===== config.mk =====
export PLATFORM = asap7
export DESIGN_NAME = shift_add_mult_seq
export DESIGN_NICKNAME = d
export VERILOG_FILES = /design/src/rtl/shift_add_mult_seq_pkg.sv /design/src/rtl/mult_result_bank.sv /design/src/rtl/shift_add_mult_seq.sv
export SDC_FILE = /design/constraint.sdc
export NUM_CORES = 1
export LEC_CHECK = 0
export BUFFER_PORTS_ARGS = -buffer_cell BUFx4_ASAP7_75t_R
export CORE_ASPECT_RATIO = 1.25
export CORE_MARGIN = 1.2
export CORE_UTILIZATION = 40
export CORNER = BC
export CTS_CLUSTER_DIAMETER = 20
export CTS_CLUSTER_SIZE = 8
export DETAILED_ROUTE_END_ITERATION = 12
export GPL_TIMING_DRIVEN = 0
export PLACE_DENSITY = 0.57
export SLEW_MARGIN = 20
export SYNTH_ARGS = -nofsm -noshare
export SYNTH_HDL_FRONTEND = slang
export SYNTH_HIERARCHICAL = 1
export SYNTH_MINIMUM_KEEP_SIZE = 0
export SYNTH_SLANG_ARGS = --single-unit

===== constraint.sdc =====
# times in ps, capacitances in fF
create_clock -name CLK -period 920 [get_ports CLK]
set_clock_uncertainty 5 [all_clocks]
set_input_delay 276 -clock CLK [delete_from_list [all_inputs] [get_ports CLK]]
set_output_delay 276 -clock CLK [all_outputs]
set_load 2 [all_outputs]

===== src/rtl/shift_add_mult_seq_pkg.sv =====
// Shared types and helpers for the sequential shift-and-add multiplier.
package shift_add_mult_seq_pkg;

    localparam int unsigned MAX_PROD_W = 128;

    typedef enum logic [1:0] {
        IDLE = 2'd0,
        RUN  = 2'd1,
        DONE = 2'd2
    } state_e;

    // Two's-complement negation; callers widen into and truncate out of MAX_PROD_W.
    function automatic logic [MAX_PROD_W-1:0] twos_neg(input logic [MAX_PROD_W-1:0] v);
        return (~v) + MAX_PROD_W'(1);
    endfunction

endpackage


===== src/rtl/mult_result_bank.sv =====
// DEPTH x DW result register bank: async reset, one synchronous write port, one combinational read port.
module mult_result_bank #(
    parameter int unsigned DEPTH = 8,
    parameter int unsigned DW    = 32,
    parameter int unsigned AW    = $clog2(DEPTH)
) (
    input  logic          CLK,
    input  logic          RST_N,
    input  logic          we,
    input  logic [AW-1:0] waddr,
    input  logic [DW-1:0] wdata,
    input  logic [AW-1:0] raddr,
    output logic [DW-1:0] rdata
);

    logic [DW-1:0] mem_q [DEPTH];
    logic [DW-1:0] mem_d [DEPTH];

    always_comb begin
        mem_d = mem_q;
        if (we) begin
            mem_d[waddr] = wdata;
        end
    end

    always_ff @(posedge CLK or negedge RST_N) begin
        if (!RST_N) begin
            for (int i = 0; i < int'(DEPTH); i++) begin
                mem_q[i] <= '0;
            end
        end else begin
            mem_q <= mem_d;
        end
    end

    // A same-cycle write is visible only from the following cycle.
    assign rdata = mem_q[raddr];

endmodule


===== src/rtl/shift_add_mult_seq.sv =====
// Sequential WIDTH x WIDTH shift-and-add multiplier (unsigned or signed per operation)
// writing each product into a DEPTH-entry result bank.
module shift_add_mult_seq
    import shift_add_mult_seq_pkg::*;
#(
    parameter int unsigned WIDTH = 16,
    parameter int unsigned DEPTH = 8,
    parameter int unsigned AW    = $clog2(DEPTH)
) (
    input  logic               CLK,
    input  logic               RST_N,
    input  logic               start,
    input  logic               signed_mode,
    input  logic [WIDTH-1:0]   a,
    input  logic [WIDTH-1:0]   b,
    input  logic [AW-1:0]      waddr,
    output logic               ready,
    output logic               done,
    output logic [2*WIDTH-1:0] product,
    input  logic [AW-1:0]      raddr,
    output logic [2*WIDTH-1:0] rdata
);

    localparam int unsigned PW = 2 * WIDTH;
    localparam int unsigned CW = (WIDTH > 1) ? $clog2(WIDTH) : 1;

    state_e          state_q, state_d;
    logic [PW-1:0]   mcand_q, mcand_d;
    logic [WIDTH-1:0] mplier_q, mplier_d;
    logic [PW-1:0]   acc_q, acc_d;
    logic [CW-1:0]   cnt_q, cnt_d;
    logic            neg_q, neg_d;
    logic [AW-1:0]   waddr_q, waddr_d;
    logic            ready_q, ready_d;
    logic            done_q, done_d;
    logic [PW-1:0]   product_q, product_d;

    logic [WIDTH-1:0] a_abs_c, b_abs_c;
    logic [PW-1:0]    final_c;
    logic             bank_we_c;

    // Magnitudes fit in WIDTH bits unsigned, including -2^(WIDTH-1).
    assign a_abs_c = (signed_mode && a[WIDTH-1]) ? (~a + WIDTH'(1)) : a;
    assign b_abs_c = (signed_mode && b[WIDTH-1]) ? (~b + WIDTH'(1)) : b;
    assign final_c = neg_q ? PW'(twos_neg(MAX_PROD_W'(acc_q))) : acc_q;

    always_comb begin
        state_d   = state_q;
        mcand_d   = mcand_q;
        mplier_d  = mplier_q;
        acc_d     = acc_q;
        cnt_d     = cnt_q;
        neg_d     = neg_q;
        waddr_d   = waddr_q;
        product_d = product_q;
        done_d    = 1'b0;
        bank_we_c = 1'b0;

        unique case (state_q)
            IDLE: begin
                if (start) begin
                    mcand_d  = PW'(a_abs_c);
                    mplier_d = b_abs_c;
                    neg_d    = signed_mode & (a[WIDTH-1] ^ b[WIDTH-1]);
                    waddr_d  = waddr;
                    acc_d    = '0;
                    cnt_d    = '0;
                    state_d  = RUN;
                end
            end
            RUN: begin
                if (mplier_q[0]) begin
                    acc_d = acc_q + mcand_q;
                end
                mcand_d  = mcand_q << 1;
                mplier_d = mplier_q >> 1;
                cnt_d    = cnt_q + CW'(1);
                if (cnt_q == CW'(WIDTH - 1)) begin
                    state_d = DONE;
                end
            end
            DONE: begin
                product_d = final_c;
                done_d    = 1'b1;
                bank_we_c = 1'b1;
                state_d   = IDLE;
            end
            default: begin
                state_d = IDLE;
            end
        endcase

        ready_d = (state_d == IDLE);
    end

    always_ff @(posedge CLK or negedge RST_N) begin
        if (!RST_N) begin
            state_q   <= IDLE;
            mcand_q   <= '0;
            mplier_q  <= '0;
            acc_q     <= '0;
            cnt_q     <= '0;
            neg_q     <= 1'b0;
            waddr_q   <= '0;
            ready_q   <= 1'b1;
            done_q    <= 1'b0;
            product_q <= '0;
        end else begin
            state_q   <= state_d;
            mcand_q   <= mcand_d;
            mplier_q  <= mplier_d;
            acc_q     <= acc_d;
            cnt_q     <= cnt_d;
            neg_q     <= neg_d;
            waddr_q   <= waddr_d;
            ready_q   <= ready_d;
            done_q    <= done_d;
            product_q <= product_d;
        end
    end

    assign ready   = ready_q;
    assign done    = done_q;
    assign product = product_q;

    mult_result_bank #(
        .DEPTH (DEPTH),
        .DW    (PW),
        .AW    (AW)
    ) u_bank (
        .CLK   (CLK),
        .RST_N (RST_N),
        .we    (bank_we_c),
        .waddr (waddr_q),
        .wdata (final_c),
        .raddr (raddr),
        .rdata (rdata)
    );

endmodule


After elaboration in Yosys (flattened, before gate mapping)
Cells that the tools add are included.
- register bits after elaboration: 380
- word-level logic and storage cells: 69
- output and inout port bits: 66
- input port bits: 42
- reductions and logical operators: 9
- $lt $le $gt $ge: 3
- bitwise gates (word level): 7
- muxes and demuxes: 22
- eq/ne operators: 5
- add/subtract/negate cells: 5
- operators by type and width (operator ; number):
    $bwmux W256 ; 1
    $mux W32 ; 7
    $pmux W32 S2 ; 2
    $bmux W32 S3 ; 1
    $demux W32 S3 ; 1
    $mux W16 ; 3
    $add A16 B1 Y16 const B ; 2
    $add A32 B1 Y32 const B ; 1
    $add A32 B32 Y32 ; 1
    $not A16 Y16 ; 2
    $not A32 Y32 ; 1
    $pmux W16 S2 ; 1
    $ge A4 B4 Y1 const B ; 2
    $not A3 Y4 ; 2
    $pmux W4 S2 ; 1
    $add A4 B1 Y4 const B ; 1
    $eq A4 B4 Y1 const B ; 1
    $logic_not A2 Y1 ; 2
    $lt A4 B1 Y1 const B ; 1
    $mux W2 ; 2
    $mux W4 ; 1
    $ne A2 B2 Y1 const B ; 2
    $pmux W2 S2 ; 1
    $reduce_and A2 Y1 ; 2
    other kinds (8) ; 10

Depth between registers and ports, before layout
Gate-level depths: netlist (run 1).
- depth after elaboration: 6
- mapped depth: 11
- mapped depth without buffers: 10

By module
The synthesis (run 1) kept the hierarchy.
- modules (own cells, without submodules) (module ; seq. area each (µm²) ; instances ; area each (µm²) ; cells each):
    mult_result_bank ; 97.044 ; 1 ; 188.272 ; 1299
    shift_add_mult_seq ; 47.006 ; 1 ; 141.222 ; 1023

Worst setup path before layout (run 1)
No wires, ideal clock.
- kind: input -> output
- start point: input raddr[1]
- end point: output rdata[0]
- slack: 254.8 ps
- required time: 639.0 ps
- arrival: 384.2 ps
- stages on the path: 6
- path buffers: 3
- cells stage by stage: BUFx6f > BUFx12f > BUFx12f > NAND2x1 > OA211x2 > OR4x1
- word-level cells in the longest chain between the ends: 4
- RTL lines (what ; RTL line ; RTL):
    start: declaration ; shift_add_mult_seq.sv:20 ; input logic [AW-1:0] raddr,
    $not A3 Y4 (not written as such) ; mult_result_bank.sv:37 ; assign rdata = mem_q[raddr];
    $bmux W32 S3 ; mult_result_bank.sv:37 ;
    $mux W32 (not written as such) (2 in a row) ; mult_result_bank.sv:37 ;
    end: declaration ; shift_add_mult_seq.sv:21 ; output logic [2*WIDTH-1:0] rdata
No other way between the ends. The select of a mux whose other input is x is not followed.

Worst setup path after layout (run 1)
- start point: input raddr[0]
- end point: output rdata[26]
Same word-level chain as after synthesis.

==> impl_results.md, run 1 <==
- H-tree depth: 2
- M2 Wirelength: 2980 microns
- R2R Path Start: acc_q[0]$_DFFE_PN0P_
- Critical path data required time: 639 ps
- First drt pass iteration count: 4
- Nets: 2909
- Hold depth: 1
- Worst setup endpoint: rdata[26]
- Synthesized area per cell: 0.142 sq um
- Core box area: 815 sq um
- Slew Limit Fails: 0
- Number of synthesized register bits: 380
- Antenna Nets Post-Route: 0
- Clk pwr share: 28.7%
- Cts hold-fix bufs: 0
- Final Setup Violations: 0
- Maximum fanout along the worst path: 10
- Number of DRC markers in iteration 0: 435
- All-Layer GR Usage: 10.4%
- Fmax: 1380 MHz
- NetSw: 1.06 mW
- Number of port buffers: 106
- Post-cts sizing count: 0
- Cell Area, Synth: 329 sq um
- Max Cap Violations: 0
- Vias in the first global route: 21484
- Largest net degree at the start of global routing: 91
- Setup TNS: 0 ps
- Outcome: finished clean
- Crit path time final: 727 ps
- Ratio of cells with drive above 1 in the final layout: 30.0%
- Crit. End Element: primary output
- CTS tree: built
- Clk sinks: 380
- Filler cells: 4236
- Initial Util: 40.4%
- M4 wire len: 577 microns
- Leakage: 215 nW
- R2R setup slack: 611 ps
- P_int: 1.69 mW
- Synth async-reset ratio: 100%
- HPWL after DPL: 6260 microns
- Pwr/cell area: 7170 nW/um^2
- GRT Residual Overflow: 0
- Final Hold Viols: 0
- Worst-margin pin slew: 217 ps
- RSZ-0062 raised after global routing: false
- Combinational share of power: 47.3%
- Vias post-DR: 23444
- Skew-Pair Late Insertion Delay: 78 ps
- Critical path type: primary input to primary output
- Path depth of the worst reg2reg path: 9
- CTS Buf Count: 53
- Die footprint: 968 sq um
- Drt via density: 7.41
- Crit path launch type: primary input
- ANT cells: 0
- Peak supply drop: 2.92 mV
- Critical Path Start: raddr[0]
- Crit share post-route: 79.0%
- Routed length on M3: 4770 microns
- Rel. slew slack: 32.3%
- Post-synthesis sequential area ratio: 43.7%
- Sw Share: 38.5%
- Synth-to-layout area growth: 16.6%
- Yosys warns: 33
- CTS clk-pin slew, worst paths: 8 ps
- Row Count: 118
- Crit path DAT: 446 ps
- Drt drc: 0
- Pwr Total: 2.76 mW
- Routed WL: 8530 microns
- Worst Hold Class: register to register
- Clock Path Buffers: 3
- Boundary Pins: 108
- Seq pwr share: 24.0%
- GP Congestion: 0.597
- Top_reg_cell synth: DFFASRHQNx1
- Setup repair bufs after CTS: 0
- Root Buffer: BUFx8
- Die height: 34.5 microns
- Die span in x: 28.1 microns
- Reg2reg end: product[27]$_DFFE_PN0P_
- First-pass GRT wire length: 12600 microns
- Yosys cell types: 49
- Cells after Synth: 2322
- Avg WL per Cell: 2.70 microns
[synth_stat cells, types with 3 or more instances]
cell type    count  area share (%)
XOR2x2          53             2.6
BUFx2          123             2.7
AND3x1          30            0.80
AND5x2           3            0.27
OA31x2           4            0.27
OA211x2        139             4.9
OA21x2          66             2.0
OR4x1           44             1.4
DFFASRHQNx1    380              44
OA222x2         29             1.5
OR3x1           26            0.69
AND4x1          21            0.65
AO221x1          3            0.13
NAND3x1          5            0.24
NOR2x1         280             7.4
AND2x2          79             2.1
AO21x1         354             9.4
BUFx6f           9            0.40
OAI22x1         23             1.0
MAJx2           17            0.68
OA22x2           9            0.40
AOI21x1          6            0.21
OR5x1            3            0.11
OR2x2           28            0.74
NAND2x1        174             4.6
XNOR2x2         67             3.3
BUFx3           33            0.88
BUFx4f          12            0.42
BUFx12f         10            0.80
AND5x1           4            0.14
INVx1          225             3.0
OAI21x1         38             1.3
[critical path: stages]
cell and delay [ps]:
BUFx4 17, INVx1 9, NOR2x1 17, BUFx2 30, OA211x2 34, OR4x1 33, BUFx4 24
[layout by cell type, fill, tap and decap left out, types with 53 or more instances in the layout]
cell / n
NAND2x1: 174
AND2x2: 79
TIEHIx1: 380
XNOR2x2: 67
BUFx2: 123
OA21x2: 66
BUFx16f: 54
BUFx4: 107
OA211x2: 139
DFFASRHQNx1: 380
NOR2x1: 280
XOR2x2: 53
AO21x1: 354
INVx1: 225
[through the flow]
| step | cells | setup WS [ps] | util (%) | area (sq um) | hold slack, ps |
|---|---|---|---|---|---|
| global placement | 3102 | 193 | 44.8 | 365 | 39.6 |
| floorplan | 2700 | 255 | - | 346 | 34.9 |
| finish | 3163 | 193 | 47.1 | 384 | 40.2 |
| global route | 3163 | 187 | 47.1 | 384 | 42.5 |
| CTS | 3162 | 192 | 47.1 | 384 | 40.0 |
| detailed placement | 3106 | 192 | 45.0 | 367 | 39.5 |
[logic make-up after synthesis]
kind of cell             count (synthesis)  synth area share (%)
other                                    2                0.0265
adder cells (fa/ha/maj)                 18                 0.739
AND/OR/NAND/NOR                        700                  19.3
XOR/XNOR                               122                  5.95
AO/OA/AOI/OAI                          685                  22.0
flip-flops                             380                  43.7
buffers and inverters                  415                  8.28
[worst min-delay path by stage]
stage	start	to	slack, ps
after global routing	mcand_q[31]$_DFFE_PN0P_	mcand_q[31]$_DFFE_PN0P_	43
after global placement	mcand_q[31]$_DFFE_PN0P_	mcand_q[31]$_DFFE_PN0P_	40
after floorplan	mcand_q[31]$_DFFE_PN0P_	mcand_q[31]$_DFFE_PN0P_	35
after detailed placement	mcand_q[31]$_DFFE_PN0P_	mcand_q[31]$_DFFE_PN0P_	39
final	mcand_q[31]$_DFFE_PN0P_	mcand_q[31]$_DFFE_PN0P_	40
after CTS	mcand_q[31]$_DFFE_PN0P_	mcand_q[31]$_DFFE_PN0P_	40
[state kept, by name, indices dropped and copies added, names as in the netlist]
signal,cells
cnt_q,4
mplier_q,16
ready,1
waddr_q,3
product,32
u_bank/mem_q,256
mcand_q,32
done,1
neg_q,1
state_q,2
acc_q,32
[cell type report]
class,count,area (sq um),share of cell area [%]
plain buffers,189,17.4,4.53
flip-flops and latches,380,144,37.5
repair buffers,111,12.6,3.27
clock inverters,2,0.452,0.118
inverters,226,9.90,2.58
clock buffers,54,16.6,4.32
tie cells,380,16.6,4.33
well taps,296,8.63,2.25
multi-input cells,1525,158,41.1
[metal layers]
layer | vias to the layer above | share of wire, % | global-route usage [%]
M1 | 8465 | - | -
M2 | 13637 | 35 | 21.8
M3 | 1185 | 56 | 24.7
M4 | 157 | 6.8 | 1.74
M5 | 0 | 2.3 | 1.83
M6 | 0 | 0 | 0
M7 | - | 0 | 0
[power groups by stage]
| stage | registers, mW | logic, mW | clock network [mW] |
|---|---|---|---|
| after floorplan | 0.660 | 1.07 | 0 |
| after detailed placement | 0.669 | 1.30 | 0 |
| after global placement | 0.670 | 1.29 | 0 |
| after CTS | 0.662 | 1.30 | 0.797 |
| after global routing | 0.669 | 1.35 | 0.822 |
| final | 0.662 | 1.30 | 0.790 |
(Power assumes the default switching activity.)
==> run 2, diff against run 1 <==
- PLACE_DENSITY: 0.57 -> 0.59
- clock period: 920 -> 590 ps (I/O delays scaled with it)
==> run 2 against run 1 <==
Hold slack got worse by 1.2 ps. Flip-flop and latch count unchanged. Critical path depth unchanged. Worst setup slack got worse by 130 ps. Final cell count unchanged. Die area unchanged. Design area about the same. Critical endpoint unchanged.
==> impl_results.md, run 2 (synthesis gave the netlist of run 1 again) <==
- Outcome: finished clean
- Drt drc: 0
- Max reg flops: 256
- First-pass GRT wire length: 12500 microns
- Reg2reg end: product[27]$_DFFE_PN0P_
- All-Layer GR Usage: 10.3%
- Crit share post-route: 89.4%
- Crit. End Element: primary output
- Peak supply drop: 4.19 mV
- GRT Residual Overflow: 0
- Critical path data required time: 408 ps
- Skew-Pair Late Insertion Delay: 79 ps
- H-tree depth: 2
- Number of DRC markers in iteration 0: 486
- CTS clk-pin slew, worst paths: 8 ps
- Number of port buffers: 106
- Die footprint: 968 sq um
- Setup TNS: 0 ps
- Worst setup endpoint: rdata[26]
- R2R Path Start: acc_q[0]$_DFFE_PN0P_
- Max Cap Violations: 0
- Path depth of the worst reg2reg path: 9
- Synth-to-layout area growth: 16.7%
- HPWL after DPL: 6200 microns
- Boundary Pins: 108
- Core box area: 815 sq um
- Crit path launch type: primary input
- Rel. slew slack: 7.99%
- Clock Path Buffers: 3
- R2R setup slack: 280 ps
- Post-cts sizing count: 0
- Critical path type: primary input to primary output
- Most frequent cells in the layout: 380 x DFFASRHQNx1, 380 x TIEHIx1, 354 x AO21x1
- Die height: 34.5 microns
- CTS tree: built
- First drt pass iteration count: 4
- Initial Util: 40.4%
- GP Congestion: 0.597
- Largest net degree at the start of global routing: 123
- Sequential Area: 144 sq um
- Final Setup Violations: 0
- Root Buffer: BUFx8
- Multi-input gate area: 158 sq um
- Crit path DAT: 346 ps
- Cell Count, Final, Fillers Out: 3163
- RSZ-0062 raised after global routing: false
- Vias in the first global route: 21349
- CTS Buf Count: 53
- Filler cells: 4181
- Routed WL: 8420 microns
- Worst-margin pin slew: 294 ps
- Biggest register: u_bank/mem_q
- Cts hold-fix bufs: 0
- Nets: 2908
- Vias post-DR: 23392
- Leakage: 215 nW
- Setup repair bufs after CTS: 0
- Antenna Nets Post-Route: 0
- Clk sinks: 380
- Row Count: 118
- Ratio of cells with drive above 1 in the final layout: 30.0%
- Final Hold Viols: 0
- Crit path time final: 527 ps
- Maximum fanout along the worst path: 10
- Pwr/cell area: 11200 nW/um^2
- Placed insts: 3105
- Fmax: 1900 MHz
- Drt via density: 7.40
- ANT cells: 0
- Avg WL per Cell: 2.66 microns
- Slew Limit Fails: 0
- Critical Path Start: raddr[0]
- Worst Hold Class: register to register
- Die span in x: 28.1 microns
==> run 2: how the worst min path moves through the flow <==
| stage | from | to | slack, ps | depth (start not counted) |
|---|---|---|---|---|
| detailed placement | mcand_q[31]$_DFFE_PN0P_ | mcand_q[31]$_DFFE_PN0P_ | 39 | 1 |
| floorplan | mcand_q[31]$_DFFE_PN0P_ | mcand_q[31]$_DFFE_PN0P_ | 35 | 1 |
| CTS | mplier_q[2]$_DFFE_PN0P_ | mplier_q[1]$_DFFE_PN0P_ | 39 | 2 |
| global route | mcand_q[31]$_DFFE_PN0P_ | mcand_q[31]$_DFFE_PN0P_ | 41 | 1 |
| global placement | mcand_q[31]$_DFFE_PN0P_ | mcand_q[31]$_DFFE_PN0P_ | 40 | 1 |
| finish | mcand_q[31]$_DFFE_PN0P_ | mcand_q[31]$_DFFE_PN0P_ | 39 | 1 |
==> run 2: power breakdown <==
part,switching [mW],leakage [nW],internal [mW]
sequential,0.108,38.7,0.925
clock,0.438,17.0,0.796
combinational,1.11,159,0.915
total,1.66,215,2.64
==> run 2: final cells by class <==
| cell class | instances | area share [%] |
|---|---|---|
| clock buffer | 53 | 4.23 |
| sequential | 380 | 37.5 |
| buffer | 189 | 4.52 |
| clock inverter | 4 | 0.254 |
| timing repair buffer | 110 | 3.27 |
| inverter | 226 | 2.57 |
| tap | 296 | 2.24 |
| tie | 380 | 4.32 |
| multi-input combinational | 1525 | 41.1 |
==> run 2: critical path, cell delays in order <==
cell and delay, ps:
BUFx4 17, INVx1 9, NOR2x1 17, BUFx2 29
OA211x2 34, OR4x1 33, BUFx4 24
==> run 2: per-stage QoR <==
stage / cell area, sq um / utilization, % / hold WS, ps / power [mW] / setup WS (ps)
after floorplan: 346 / - / 34.9 / 2.70 / 123
after global placement: 365 / 44.8 / 39.7 / 3.05 / 61.7
after detailed placement: 367 / 45.0 / 38.8 / 3.06 / 61.8
after CTS: 384 / 47.1 / 39.3 / 4.30 / 61.1
after global routing: 384 / 47.1 / 41.1 / 4.43 / 57.9
final: 384 / 47.1 / 39.0 / 4.30 / 62.5
==> run 2: metal layers <==
metal  wire length, microns  GRT usage, %  vias up
M2                     2830          21.2    13476
M6                        0             0        0
M3                     4680          24.2     1288
M5                      198          1.89        0
M7                        0             0        -
M4                      711          2.24      166
M1                        -             -     8462
==> run 3, diff against run 2 <==
- ABC_AREA: unset -> 1
- CTS_CLUSTER_SIZE: 8 -> 12
==> run 3 against run 2 <==
Sequential power up 15%. Synthesized cell count grew 17%. Global-route usage is 0.95 points lower. Synthesized area increased by 9.1%. Clock power shrank 25%. Worst setup slack improved by 2.2 ps. Critical path depth up 2. Hold slack got worse by 4.1 ps. Non-clock buffer count shrank 44.
==> impl_results.md, run 3 <==
- CTS clk-pin slew, worst paths: 9 ps
- NetSw: 2.13 mW
- Placed insts: 3522
- Worst Hold Class: register to register
- Largest net degree at the start of global routing: 129
- Post-synthesis sequential area ratio: 40.1%
- Critical path data required time: 408 ps
- Cells after Synth: 2728
- Top cell type's share of synthesized area: 40.1%
- Skew-Pair Late Insertion Delay: 70 ps
- Root Buffer: BUFx8
- Yosys warns: 33
- First drt pass iteration count: 4
- RSZ-0062 raised after global routing: false
- Die height: 35.9 microns
- Number of port buffers: 105
- Synthesized area per cell: 0.132 sq um
- Peak supply drop: 3.71 mV
- GRT Residual Overflow: 0
- Synth async-reset ratio: 100%
- CTS Buf Count: 37
- Nets: 3297
- Setup repair bufs after CTS: 0
- Top cells by area, synth: DFFASRHQNx1 40%, OAI21x1 9.1%, NAND2x1 7.7%
- Crit share post-route: 89.0%
- Count leader, synth: INVx1
- Crit path launch type: primary input
- HPWL after DPL: 6700 microns
- Critical path type: primary input to primary output
- Cts hold-fix bufs: 0
- ANT cells: 0
- Avg WL per Cell: 2.30 microns
- Max Cap Violations: 0
- Synth-to-layout area growth: 13.7%
- Biggest register: u_bank/mem_q
- Post-Place Setup Slack: 65.4 ps
- Antenna Nets Post-Route: 0
- Clock Path Buffers: 3
- Vias in the first global route: 22928
- Multi-input gate area: 183 sq um
- Setup TNS: 0 ps
- Worst-margin pin slew: 250 ps
- Final Setup Violations: 0
- Top post-synthesis cells by count: 405 x INVx1, 380 x DFFASRHQNx1, 315 x NAND2x1
- Final setup margin: 64.7 ps
- Rel. slew slack: 21.8%
- Filler cells: 4637
- CP peak stage delay: 35 ps
- Post-cts sizing count: 0
- Crit path time final: 525 ps
- Number of DRC markers in iteration 0: 430
- P_int: 2.51 mW
- Crit-path slowest cell: BUFx2
- Die footprint: 1050 sq um
- Max reg flops: 256
- Die span in x: 29.2 microns
- Routed WL: 8180 microns
- Cell Count, Final, Fillers Out: 3563
- Crit. End Element: primary output
- Slew Limit Fails: 0
- Cell Area, Synth: 359 sq um
- Critical-path cell list: BUFx4 -> INVx1 -> BUFx3 -> BUFx2 -> OAI21x1 -> NOR2x1 -> OAI21x1 -> NAND2x1 -> BUFx4
- Combinational share of power: 54.8%
- Final Hold Viols: 0
- Ratio of cells with drive above 1 in the final layout: 21.8%
- GP Congestion: 0.588
- Boundary Pins: 108
- Crit path DAT: 343 ps
- Initial Util: 40.5%
- Commonest non-fill, non-tap cell in the layout: INVx1
- Fmax: 1900 MHz
- All-Layer GR Usage: 9.33%
- Row Count: 123
- Largest area contributor in the netlist: DFFASRHQNx1
- Clk pwr share: 19.8%
- Sw Share: 45.9%
- Most frequent cells in the layout: 405 x INVx1, 380 x DFFASRHQNx1, 380 x TIEHIx1
- Maximum fanout along the worst path: 10
- Core box area: 888 sq um
- Clk sinks: 380
- Outcome: finished clean
- Sequential Area: 144 sq um
- H-tree depth: 2
- Pwr Total: 4.64 mW
- Top_reg_cell synth: DFFASRHQNx1
- First-pass GRT wire length: 12500 microns
- Seq pwr share: 25.4%
- Drt drc: 0
- Final core occ: 46.0%
- Yosys cell types: 43
- Drt via density: 6.76
- Leakage: 217 nW
- CTS tree: built
- Vias post-DR: 24093
- Number of synthesized register bits: 380
- Pwr/cell area: 11400 nW/um^2
==> run 3: changes by cell type after synthesis, sizes merged, moves of 41 or more <==
cell   before  now
AO21      355  230
AOI21       6  131
BUF       189  146
INV       226  427
NAND2     174  344
NOR2      280  325
OA211     139    0
OAI21      38  280
OR4        44    3
XNOR2      69   14
==> run 3: path summary, 6_finish.rpt <==
kind                       slack [ps]  depth (start not counted)                     start                             to
max reg2reg                       279                         10      acc_q[0]$_DFFE_PN0P_  u_bank/mem_q[216]$_DFFE_PN0P_
min                                35                          1  mplier_q[15]$_DFFE_PN0P_       mplier_q[15]$_DFFE_PN0P_
min in group asynchronous         109                          1                     RST_N        mcand_q[25]$_DFFE_PN0P_
min reg2reg                        35                          1  mplier_q[15]$_DFFE_PN0P_       mplier_q[15]$_DFFE_PN0P_
max                                65                          9                  raddr[0]                      rdata[11]
max in group asynchronous         244                          5                     RST_N  u_bank/mem_q[195]$_DFFE_PN0P_
==> run 3: per-layer routing <==
metal | track usage (%) | up-vias | wire length, microns
M5 | 1.62 | 0 | 186
M6 | 0 | 0 | 0
M7 | 0 | - | 0
M4 | 1.37 | 128 | 398
M2 | 19.3 | 13859 | 2930
M3 | 22.3 | 859 | 4670
M1 | - | 9247 | -
==> run 3: cells by family after synthesis <==
logic type / after synthesis / share of synthesized area, %
compound gates: 791 / 23.8
xor+xnor: 83 / 3.71
fa+ha+maj: 5 / 0.203
buf+inv: 573 / 8.86
flops: 380 / 40.1
other cells: 2 / 0.0243
simple gates: 894 / 23.3
==> run 3: layout make-up <==
class	instances	area share, %
timing repair buffer	109	3.00
clock buffer	37	2.73
buffer	146	3.14
clock inverter	3	0.0892
inverter	427	4.66
tie	380	4.07
sequential	380	35.2
multi-input combinational	1773	44.9
tap	308	2.20
==> run 3: stage by stage <==
step | area [sq um] | hold WS (ps)
6_report | 409 | 35.0
5_1_grt | 409 | 35.9
4_1_cts | 408 | 34.6
3_5_place_dp | 397 | 34.3
3_3_place_gp | 396 | 34.3
2_1_floorplan | 376 | 32.6
==> run 3: power by group through the flow <==
stage                     logic (mW)  clock network [mW]  registers [mW]
final                           2.54               0.919            1.18
after CTS                       2.55               0.931            1.18
after global placement          2.52                   0            1.20
after global routing            2.65               0.963            1.19
after detailed placement        2.54                   0            1.19
after floorplan                 2.16                   0            1.16
==> run 3: critical path, delay by kind of cell <==
family          cells  cell delay [ps]
compound gates      2               26
buf+inv             5              103
simple gates        2               26
